<file path="config.mk">
export PLATFORM = ihp-sg13g2
export DESIGN_NAME = stopwatch_mode_controller
export DESIGN_NICKNAME = d
export VERILOG_FILES = /design/src/rtl/stopwatch_mode_controller.sv
export SDC_FILE = /design/constraint.sdc
export NUM_CORES = 1
export LEC_CHECK = 0
export BUFFER_PORTS_ARGS = -buffer_cell sg13g2_buf_2
export CAP_MARGIN = 30
export CORE_AREA = 18 18 96 99
export DETAILED_ROUTE_END_ITERATION = 8
export DIE_AREA = 0 0 114 117
export PLACE_DENSITY_LB_ADDON = 0.2
export RECOVER_POWER = 100
export SLEW_MARGIN = 20
export SYNTH_ARGS = -nofsm -noshare
export SYNTH_HDL_FRONTEND = slang
export SYNTH_SLANG_ARGS = --single-unit
</file>
<file path="constraint.sdc">
create_clock -name clk -period 1.3 [get_ports clk]
set_input_delay 0.26 -clock clk [delete_from_list [all_inputs] [get_ports clk]]
set_output_delay 0.26 -clock clk [all_outputs]
set_load 0.05 [all_outputs]
</file>
<file path="src/rtl/stopwatch_mode_controller.sv">
// stopwatch_mode_controller: run/stop/clear sequencing plus time-set mode with adjust pulses, timeout and blink.
module stopwatch_mode_controller #(
  parameter int TIMEOUT_TICKS = 1000,
  parameter int BLINK_TICKS   = 50
) (
  input  logic       clk,
  input  logic       reset,
  input  logic       i_tick_100hz,
  input  logic       btn_L,
  input  logic       btn_R,
  input  logic       btn_M,
  input  logic       btn_U,
  input  logic       btn_D,
  output logic       run_stop,
  output logic       clear,
  output logic       inc_hour,
  output logic       dec_hour,
  output logic       inc_min,
  output logic       dec_min,
  output logic       inc_sec,
  output logic       dec_sec,
  output logic [1:0] set_field,
  output logic       blink
);
  localparam int TW = $clog2(TIMEOUT_TICKS + 1);
  localparam int BW = (BLINK_TICKS > 1) ? $clog2(BLINK_TICKS) : 1;
  localparam logic [TW-1:0] TMO_LAST = TW'(TIMEOUT_TICKS - 1);
  localparam logic [BW-1:0] BLK_LAST = BW'(BLINK_TICKS - 1);

  typedef enum logic [2:0] {STOP, RUN, CLR, SET_HOUR, SET_MIN, SET_SEC} state_e;

  state_e        state_q, state_d;
  logic [TW-1:0] tmo_q, tmo_d;
  logic [BW-1:0] blk_q, blk_d;
  logic          blink_q, blink_d;
  logic [5:0]    adj_q, adj_d;
  logic [1:0]    field_q, field_d;
  logic          run_q, clr_q;
  logic          set_st, set_d, hr, mn, sc, inc, dec, press;

  assign set_st = state_q inside {SET_HOUR, SET_MIN, SET_SEC};
  assign set_d  = state_d inside {SET_HOUR, SET_MIN, SET_SEC};
  assign hr     = state_q == SET_HOUR;
  assign mn     = state_q == SET_MIN;
  assign sc     = state_q == SET_SEC;
  assign inc    = btn_U;
  assign dec    = btn_D & ~btn_U;
  assign press  = btn_M | btn_U | btn_D;

  always_comb begin
    state_d = state_q;
    case (state_q)
      STOP:    state_d = btn_M ? SET_HOUR : btn_R ? CLR : btn_L ? RUN : STOP;
      RUN:     state_d = btn_L ? STOP : RUN;
      CLR:     state_d = STOP;
      default: state_d = btn_M ? (hr ? SET_MIN : mn ? SET_SEC : STOP)
                       : btn_L ? STOP
                       : (!press && i_tick_100hz && tmo_q == TMO_LAST) ? STOP
                       : state_q;
    endcase
  end

  // btn_M in a set state always changes field, so it suppresses any adjust pulse
  assign adj_d = (set_st && !btn_M) ? {hr & inc, hr & dec, mn & inc, mn & dec, sc & inc, sc & dec} : 6'b0;

  assign field_d = (state_d == SET_HOUR) ? 2'd1 : (state_d == SET_MIN) ? 2'd2 : (state_d == SET_SEC) ? 2'd3 : 2'd0;

  // Leaving set mode or changing field restarts both counters with blink low
  always_comb begin
    tmo_d   = '0;
    blk_d   = '0;
    blink_d = 1'b0;
    if (set_d && state_d == state_q) begin
      tmo_d   = press ? '0 : i_tick_100hz ? tmo_q + TW'(1) : tmo_q;
      blk_d   = !i_tick_100hz ? blk_q : (blk_q == BLK_LAST) ? '0 : blk_q + BW'(1);
      blink_d = (i_tick_100hz && blk_q == BLK_LAST) ? ~blink_q : blink_q;
    end
  end

  always_ff @(posedge clk) begin
    if (reset) begin
      state_q <= STOP;
      tmo_q   <= '0;
      blk_q   <= '0;
      blink_q <= 1'b0;
      adj_q   <= '0;
      field_q <= '0;
      run_q   <= 1'b0;
      clr_q   <= 1'b0;
    end else begin
      state_q <= state_d;
      tmo_q   <= tmo_d;
      blk_q   <= blk_d;
      blink_q <= blink_d;
      adj_q   <= adj_d;
      field_q <= field_d;
      run_q   <= state_d == RUN;
      clr_q   <= state_d == CLR;
    end
  end

  assign run_stop  = run_q;
  assign clear     = clr_q;
  assign {inc_hour, dec_hour, inc_min, dec_min, inc_sec, dec_sec} = adj_q;
  assign set_field = field_q;
  assign blink     = blink_q;
endmodule

</file>
==> out/qor.txt, run 1 <==
Status: finished with violations
Failing checks: setup timing
Maximum VDD drop: 0.00448 V
Largest net degree at the start of global routing: 9
RSZ-0062 raised after global routing: true
WP data required: 1.39 ns
CP Capture Type: register
# IOs: 19
CP max FO: 5
Crit share post-route: 104%
Initial core utilization: 48.7%
PwrDens: 497 nW/um2
Static leakage: 157 nW
Worst-margin pin slew: 0.228 ns
DRT iter0 DRCs: 87
Max-fanout violation count: 0
Count of different cell masters after synthesis: 28
Rel. slew slack: 90.9%
Post-DP HPWL: 3.98 mm
Num rows: 21
Cts hold-fix bufs: 0
Antenna viol nets, final: 0
Critical Path Source Type: register
Post-DP Area: 3620 um2
HP Start: reset
Hold depth: 2
Routed WL per cell: 18.8 um
Share of cells above drive strength 1: 22.4%
Slew Limit Fails: 0
Most common cell after layout, fill and taps aside: buf_1
WL final: 5.12 mm
Final hold vios: 0
Total die area: 13300 um2
R2R Setup Slk: -0.05 ns
Max-cap violations: 0
Final clock skew: 0.00398 ns
Fillcell total: 351
Final setup margin: -0.0507 ns
Seq cells post-synth: 30
Final hold slack: 0.227 ns
Mapped cell area: 3010 um2
DR vias/cell: 5.25
# diodes: 0
Hold Crit Class: input port to register
Drt drc: 0
Drt pass-1 iters: 4
CTS tree: built
Top FF cell, synth: dfrbpq_1
Arr. time, crit path: 1.44 ns
Final core utilization: 63.3%
Root Driver: buf_4
Syn Area/Cell: 17.5 um2
Most frequent cells in the layout: buf_1, tiehi, dfrbpq_1, buf_2, a21oi_2
Initial antenna violation count: 0
WHS Endpoint: set_field[1]
Min Tclk post-route: 1.35 ns
Gr usage total: 5.93%
Clock buffers created by TritonCTS: 9
Clock Path Buffers: 2
GP Congestion: 0.450
Ys Warns: 1
Storage element area: 1470 um2
Final instance area: 3910 um2
Area of the multi-input gates: 1400 um2
FMAX: 740 MHz
Layout area overhead: 30.1%
Yosys top cell area share: 48.9%
Clock slew at reported path FFs: 0.04 ns
Port Buffers: 18
Reg-to-reg endpoint: blk_q[1]
Synth Instances: 172
Final setup violation count: 17
Die Wd: 114 um
Worst-Skew Late Latency: 0.22 ns
Dominant cell type by area after synthesis: dfrbpq_1
First-pass GRT wire length: 8.63 mm
H-Tree Depth: 3
Top cells by area, synth: dfrbpq_1, xnor2_1, a21oi_2
Num tapcells: 0
Total grt overflow: 0
Core area: 6170 um2
Clock sink count: 30
Routed via count: 1429
Seq/Total Area, Yosys: 48.9%
Critical path class: register to register
Reg2Reg Depth: 8
Die boundary height: 117 um
Final #Nets: 280
R2r startpoint: tmo_q[1]
Vias in the first global route: 1443
[cells by family (layout without fill, tap and decap cells)]
group | Yosys count | after routing | share of synthesized area (%)
DFF | 30 | 30 | 48.9
and+or+nand+nor | 78 | 78 | 24.0
other | 1 | 30 | 0.241
buffers and inverters | 14 | 85 | 6.40
xor gates and xnor gates | 18 | 18 | 8.69
AOI/OAI and AO/OA | 31 | 31 | 11.8
[repair_timing]
item / CTS / global route
setup endpoints to repair: 17 / 20
pin swaps: 7 / 10
gates resized for setup: 8 / 7
setup buffers: 4 / 5
endpoints found under the hold margin: 0 / 0
[synth_stat cells, types with 2 or more instances]
cell	number
dfrbpq_1	30
nand3_1	16
nor2_1	15
xnor2_1	13
a21oi_2	11
nand2_1	11
a21oi_1	9
nand3b_1	8
o21ai_1	8
nor3_1	5
xor2_1	5
inv_1	4
nand2b_1	4
nand4_1	4
nor4_1	4
and2_1	3
and4_1	3
buf_1	3
buf_8	3
nor2b_1	3
a21o_1	2
buf_2	2
[routing by layer]
| layer | wire (um) | up-vias | GRT usage (%) |
|---|---|---|---|
| Metal4 | 136 | 0 | 0.173 |
| Metal3 | 1930 | 28 | 7.67 |
| Metal2 | 3050 | 613 | 16.8 |
| Metal1 | - | 788 | - |
| Metal5 | 0 | - | 0 |
[registers in the layout (all words and copies together) (netlist names)]
name	flops
adj_q	6
blink	1
blk_q	6
clear	1
run_stop	1
set_field	2
state_q	3
tmo_q	10
[final cells by class]
type                       count  share of cell area (%)
multi-input combinational    127                    35.9
clock buffer                   9                    3.34
clock inverter                 2                   0.278
tie                           30                    5.57
inverter                       4                   0.557
timing repair buffer          70                    16.8
sequential                    30                    37.6
[critical path, stage by stage, from the launching register on]
cell and delay, ns:
dfrbpq_1 0.18, nand4_1 0.16, or2_1 0.15, o21ai_1 0.18, and2_2 0.16, nand4_1 0.10, buf_4 0.13, buf_8 0.09
a21oi_2 0.07
[report_power, final]
group	switching (W)	internal [W]	total [W]
clock	0.000213	0.000257	0.000469
combinational	0.000112	0.0000793	0.000191
sequential	0.0000108	0.00127	0.00128
[stage by stage]
| step | setup slack [ns] | setup TNS [ns] | total power (W) | cells |
|---|---|---|---|---|
| 2_1_floorplan | -0.0330 | -0.323 | 0.00142 | 201 |
| 3_3_place_gp | -0.123 | -1.97 | 0.00146 | 254 |
| 3_5_place_dp | -0.196 | -2.84 | 0.00147 | 254 |
| 4_1_cts | -0.0325 | -0.327 | 0.00194 | 269 |
| 5_1_grt | -0.154 | -2.42 | 0.00203 | 272 |
| 6_report | -0.0507 | -0.520 | 0.00194 | 272 |
[worst max path at each step]
stage | from | to | slack, ns | depth (start not counted)
6_report | tmo_q[1] | blk_q[1] | -0.05 | 8
5_1_grt | state_q[1] | tmo_q[4] | -0.15 | 7
4_1_cts | tmo_q[1] | tmo_q[3] | -0.03 | 8
3_5_place_dp | i_tick_100hz | blk_q[4] | -0.20 | 9
3_3_place_gp | i_tick_100hz | tmo_q[5] | -0.12 | 8
2_1_floorplan | i_tick_100hz | tmo_q[2] | -0.03 | 9
No activity file was read; power rests on OpenSTA's default activity.
==> run 2, diff against run 1 <==
- PLACE_DENSITY: default -> 0.81
- PLACE_DENSITY_LB_ADDON: 0.2 -> default
- REMOVE_ABC_BUFFERS: default -> 1
==> out/qor.txt, run 2 (synthesis results as in run 1) <==
Total Power: 0.00192 W
Final setup margin: -0.00387 ns
Drt pass-1 iters: 4
Num rows: 21
Max layer used: Metal4
Drt drc: 0
Antenna viol nets, final: 0
Gr usage total: 5.52%
Port Buffers: 18
Clock buffers created by TritonCTS: 9
Area of the multi-input gates: 1400 um2
Die Wd: 114 um
DR vias/cell: 5.22
# diodes: 0
Critical Path Source Type: register
Reg with most FFs: tmo_q
Worst-margin pin slew: 0.254 ns
Failing checks: setup timing
R2R Setup Slk: -0.004 ns
FMAX: 767 MHz
DRT iter0 DRCs: 102
Hold depth: 2
Arr. time, crit path: 1.39 ns
# IOs: 19
Final #Nets: 282
Num tapcells: 0
Slew Limit Fails: 0
Non-Filler Instances: 274
Metal4 wire length: 137 um
RSZ-0062 raised after global routing: true
Status: finished with violations
Reg-to-reg endpoint: tmo_q[2]
Largest net degree at the start of global routing: 9
Placed cells: 253
Vias in the first global route: 1455
Largest registers: tmo_q (10), adj_q (6), blk_q (6)
WP data required: 1.39 ns
Initial antenna violation count: 0
Hold Crit Class: input port to register
Clock slew at reported path FFs: 0.04 ns
Fillcell total: 347
Root Driver: buf_4
Total die area: 13300 um2
Routed via count: 1430
Rel. slew slack: 89.9%
Static leakage: 159 nW
CP max FO: 8
Core area: 6170 um2
Maximum VDD drop: 0.00284 V
Total grt overflow: 0
Max reg flops: 10
Final clock skew: 0.00388 ns
Clock Path Buffers: 2
Layout area overhead: 27.6%
Die boundary height: 117 um
Cts hold-fix bufs: 0
Crit share post-route: 100%
Worst-Skew Late Latency: 0.21 ns
Critical path class: register to register
Reg2Reg Depth: 9
H-Tree Depth: 3
Routed wl Metal3: 1.97 mm
Most common cell after layout, fill and taps aside: buf_1
R2r startpoint: tmo_q[1]
Clock sink count: 30
GP Congestion: 0.454
Most frequent cells in the layout: buf_1, tiehi, dfrbpq_1, a21oi_2, nand3_1
WHS Endpoint: set_field[1]
Storage element area: 1470 um2
CP Capture Type: register
Share of cells above drive strength 1: 17.2%
Final hold vios: 0
Final instance area: 3840 um2
WL Metal2: 3.01 mm
WL final: 5.12 mm
Min Tclk post-route: 1.30 ns
Final core utilization: 62.1%
Initial core utilization: 48.7%
Routed WL per cell: 18.7 um
First-pass GRT wire length: 8.24 mm
Worst Setup Slack post-DPL: -0.158 ns
Post-DP HPWL: 3.90 mm
CTS tree: built
Max-cap violations: 0
PwrDens: 500 nW/um2
Max-fanout violation count: 0
HP Start: reset
Final setup violation count: 5
Post-DP Area: 3570 um2
[run 2: where the power goes]
| group | switching, W | total [W] | internal, W |
|---|---|---|---|
| Combinational | 0.000110 | 0.000171 | 0.0000613 |
| Clock | 0.000210 | 0.000467 | 0.000257 |
| Sequential | 0.00000753 | 0.00128 | 0.00127 |
| Total | 0.000327 | 0.00192 | 0.00159 |
[run 2: area by class of cell]
cell class                 instances  share of cell area [%]
clock buffer                       9                    3.41
clock inverter                     2                   0.284
inverter                           4                   0.568
multi-input combinational        127                    36.5
sequential                        30                    38.4
tie                               30                    5.68
timing repair buffer              72                    15.2
[run 2: how the worst max path moves through the flow]
stage                            start  slack [ns]  endpoint
after floorplan           i_tick_100hz       -0.55  blk_q[0]
after global placement           btn_U       -0.11  tmo_q[9]
after detailed placement         btn_U       -0.16  tmo_q[6]
after CTS                     tmo_q[9]       0.003  tmo_q[0]
after global routing          tmo_q[2]       -0.11  blk_q[1]
final                         tmo_q[1]      -0.004  tmo_q[2]
[run 2: critical path, stage by stage, from the launching register on]
cell and delay, ns:
dfrbpq_1 0.18, nand4_1 0.14, or2_1 0.15, buf_1 0.08, buf_1 0.06, o21ai_1 0.13, and2_1 0.12, o21ai_1 0.09
buf_4 0.14, a21oi_2 0.08
[run 2: routing by layer]
metal	vias to the layer above	GRT usage (%)
Metal1	793	-
Metal3	26	8.39
Metal2	611	14.1
Metal4	0	0.173
Metal5	-	0
[run 2: what timing repair did]
item / CTS / global route
resized for setup: 4 / 12
setup endpoints to repair: 17 / 20
pin swaps: 5 / 28
setup buffers: 4 / 8
[run 2: stage by stage]
step / TNS, ns / hold slack [ns]
2_1_floorplan: -9.10 / 0.313
3_3_place_gp: -1.49 / 0.342
3_5_place_dp: -2.39 / 0.347
4_1_cts: 0 / 0.221
5_1_grt: -1.69 / 0.222
6_report: -0.0104 / 0.236
==> run 3, diff against run 2 <==
- BUFFER_PORTS_ARGS: -buffer_cell sg13g2_buf_2 -> default
- CORE_AREA: 18 18 96 99 -> 18 18 93 96
- DIE_AREA: 0 0 114 117 -> 0 0 111 114
- DONT_BUFFER_PORTS: default -> 1
- PLACE_DENSITY: 0.81 -> 0.82
- RECOVER_POWER: 100 -> 25
==> out/qor.txt, run 3 (synthesis results as in run 1) <==
GP Congestion: 0.451
Clock sink count: 30
Worst-margin pin slew: 0.263 ns
Die Wd: 111 um
Clock Path Buffers: 2
Worst Setup Slack post-DPL: -0.0719 ns
Critical Path Source Type: register
Total grt overflow: 0
WL Metal2: 2.57 mm
Most common cell after layout, fill and taps aside: buf_1
Final #Nets: 254
Final hold vios: 0
CP Capture Type: register
Final setup margin: 0.0113 ns
WP data required: 1.40 ns
Non-Filler Instances: 246
Worst-path cell chain: nand3b_1 > or2_1 > o21ai_1 > and2_2 > nand4_1 > buf_4 > buf_8 > a21oi_2
CP max stage cell: dfrbpq_2
Critical path class: register to register
Largest registers: tmo_q (10), adj_q (6), blk_q (6)
Cts hold-fix bufs: 0
First-pass GRT wire length: 7.43 mm
Vias in the first global route: 1332
Drt pass-1 iters: 5
DRT iter0 DRCs: 72
Max reg flops: 10
Final clock skew: 0.00399 ns
Worst-Skew Late Latency: 0.22 ns
WHS Endpoint: set_field[1]
Num tapcells: 0
FMAX: 776 MHz
Maximum VDD drop: 0.00365 V
Gr usage total: 5.58%
Initial core utilization: 53.5%
Hold Crit Class: input port to register
Reg-to-reg endpoint: blk_q[0]
R2R Setup Slk: 0.01 ns
Layout area overhead: 20.8%
Slew Limit Fails: 0
Reg2Reg Depth: 8
Total die area: 12700 um2
Status: finished clean
Clock buffers created by TritonCTS: 9
Antenna viol nets, final: 0
Placed cells: 227
Port Buffers: 0
Initial antenna violation count: 0
Min Tclk post-route: 1.29 ns
Final setup violation count: 0
HP Start: reset
Final core utilization: 64.6%
Post-DP Area: 3350 um2
# IOs: 19
Num rows: 20
R2r startpoint: tmo_q[5]
Static leakage: 139 nW
Core area: 5620 um2
Routed WL per cell: 18.4 um
Routed via count: 1290
Post-DP HPWL: 3.35 mm
Crit share post-route: 99.1%
Root Driver: buf_4
Most frequent cells in the layout: buf_1, tiehi, dfrbpq_1, a21oi_2, nand3_1
Max-fanout violation count: 0
Final instance area: 3630 um2
Max-cap violations: 0
WL final: 4.52 mm
H-Tree Depth: 3
Hold depth: 1
Routed wl Metal3: 1.89 mm
CTS tree: built
DR vias/cell: 5.24
Arr. time, crit path: 1.39 ns
Drt drc: 0
Reg with most FFs: tmo_q
Largest net degree at the start of global routing: 9
Share of cells above drive strength 1: 17.1%
Clock slew at reported path FFs: 0.04 ns
RSZ-0062 raised after global routing: true
Die boundary height: 114 um
CP max stage delay: 0.20 ns
# diodes: 0
Rel. slew slack: 89.5%
CP max FO: 8
Metal4 wire length: 55 um
PwrDens: 523 nW/um2
run 3: cell count changes in the layout (fill, tap and decap cells not counted), sizes merged:
cell and change:
buf -28
run 3: metrics by stage:
stage | total power, W | hold WS (ns) | TNS (ns)
after floorplan | 0.00138 | 0.313 | -9.10
after global placement | 0.00143 | 0.318 | -0.417
after detailed placement | 0.00143 | 0.318 | -0.754
after CTS | 0.00190 | 0.0822 | 0
after global routing | 0.00198 | 0.0683 | -0.873
final | 0.00190 | 0.0910 | 0
run 3: what timing repair did:
item	4_1_cts	5_1_grt
pin swaps	3	13
setup buffers	0	8
gates resized for setup	2	16
cloned	0	0
endpoints found under the setup margin	14	18
run 3: area by class of cell:
cell class / count / area [um2]
fill: 299 / 1990
sequential: 30 / 1470
multi-input combinational: 127 / 1380
timing repair buffer: 44 / 396
tie: 30 / 218
clock buffer: 9 / 131
inverter: 4 / 21.8
clock inverter: 2 / 10.9
run 3: power breakdown:
group | switching [W] | internal, W
combinational | 0.0000791 | 0.0000603
sequential | 0.0000249 | 0.00127
clock | 0.000207 | 0.000257
run 3: worst max-delay path: cells and delay by family, from the launching register on:
kind                   cells  cell delay (ns)
AND/OR/NAND/NOR            4             0.56
buffers and inverters      2             0.23
flip-flops                 1             0.20
AO/OA/AOI/OAI              2             0.18
run 3: worst max-delay path by stage:
stage                     cells after the start  slack (ns)  endpoint         start
after global routing                          8       -0.06  blk_q[2]      tmo_q[5]
after floorplan                               6       -0.55  blk_q[0]  i_tick_100hz
final                                         8        0.01  blk_q[0]      tmo_q[5]
after detailed placement                      8       -0.07  tmo_q[0]  i_tick_100hz
after global placement                       10       -0.04  tmo_q[7]  i_tick_100hz
after CTS                                     8       0.005  blk_q[0]      tmo_q[5]
run 3: per-layer routing:
metal,share of wire (%),up-vias,GRT usage [%]
Metal2,57,535,15.0
Metal5,0.088,-,0
Metal1,-,737,-
Metal4,1.2,2,0
Metal3,42,16,8.33
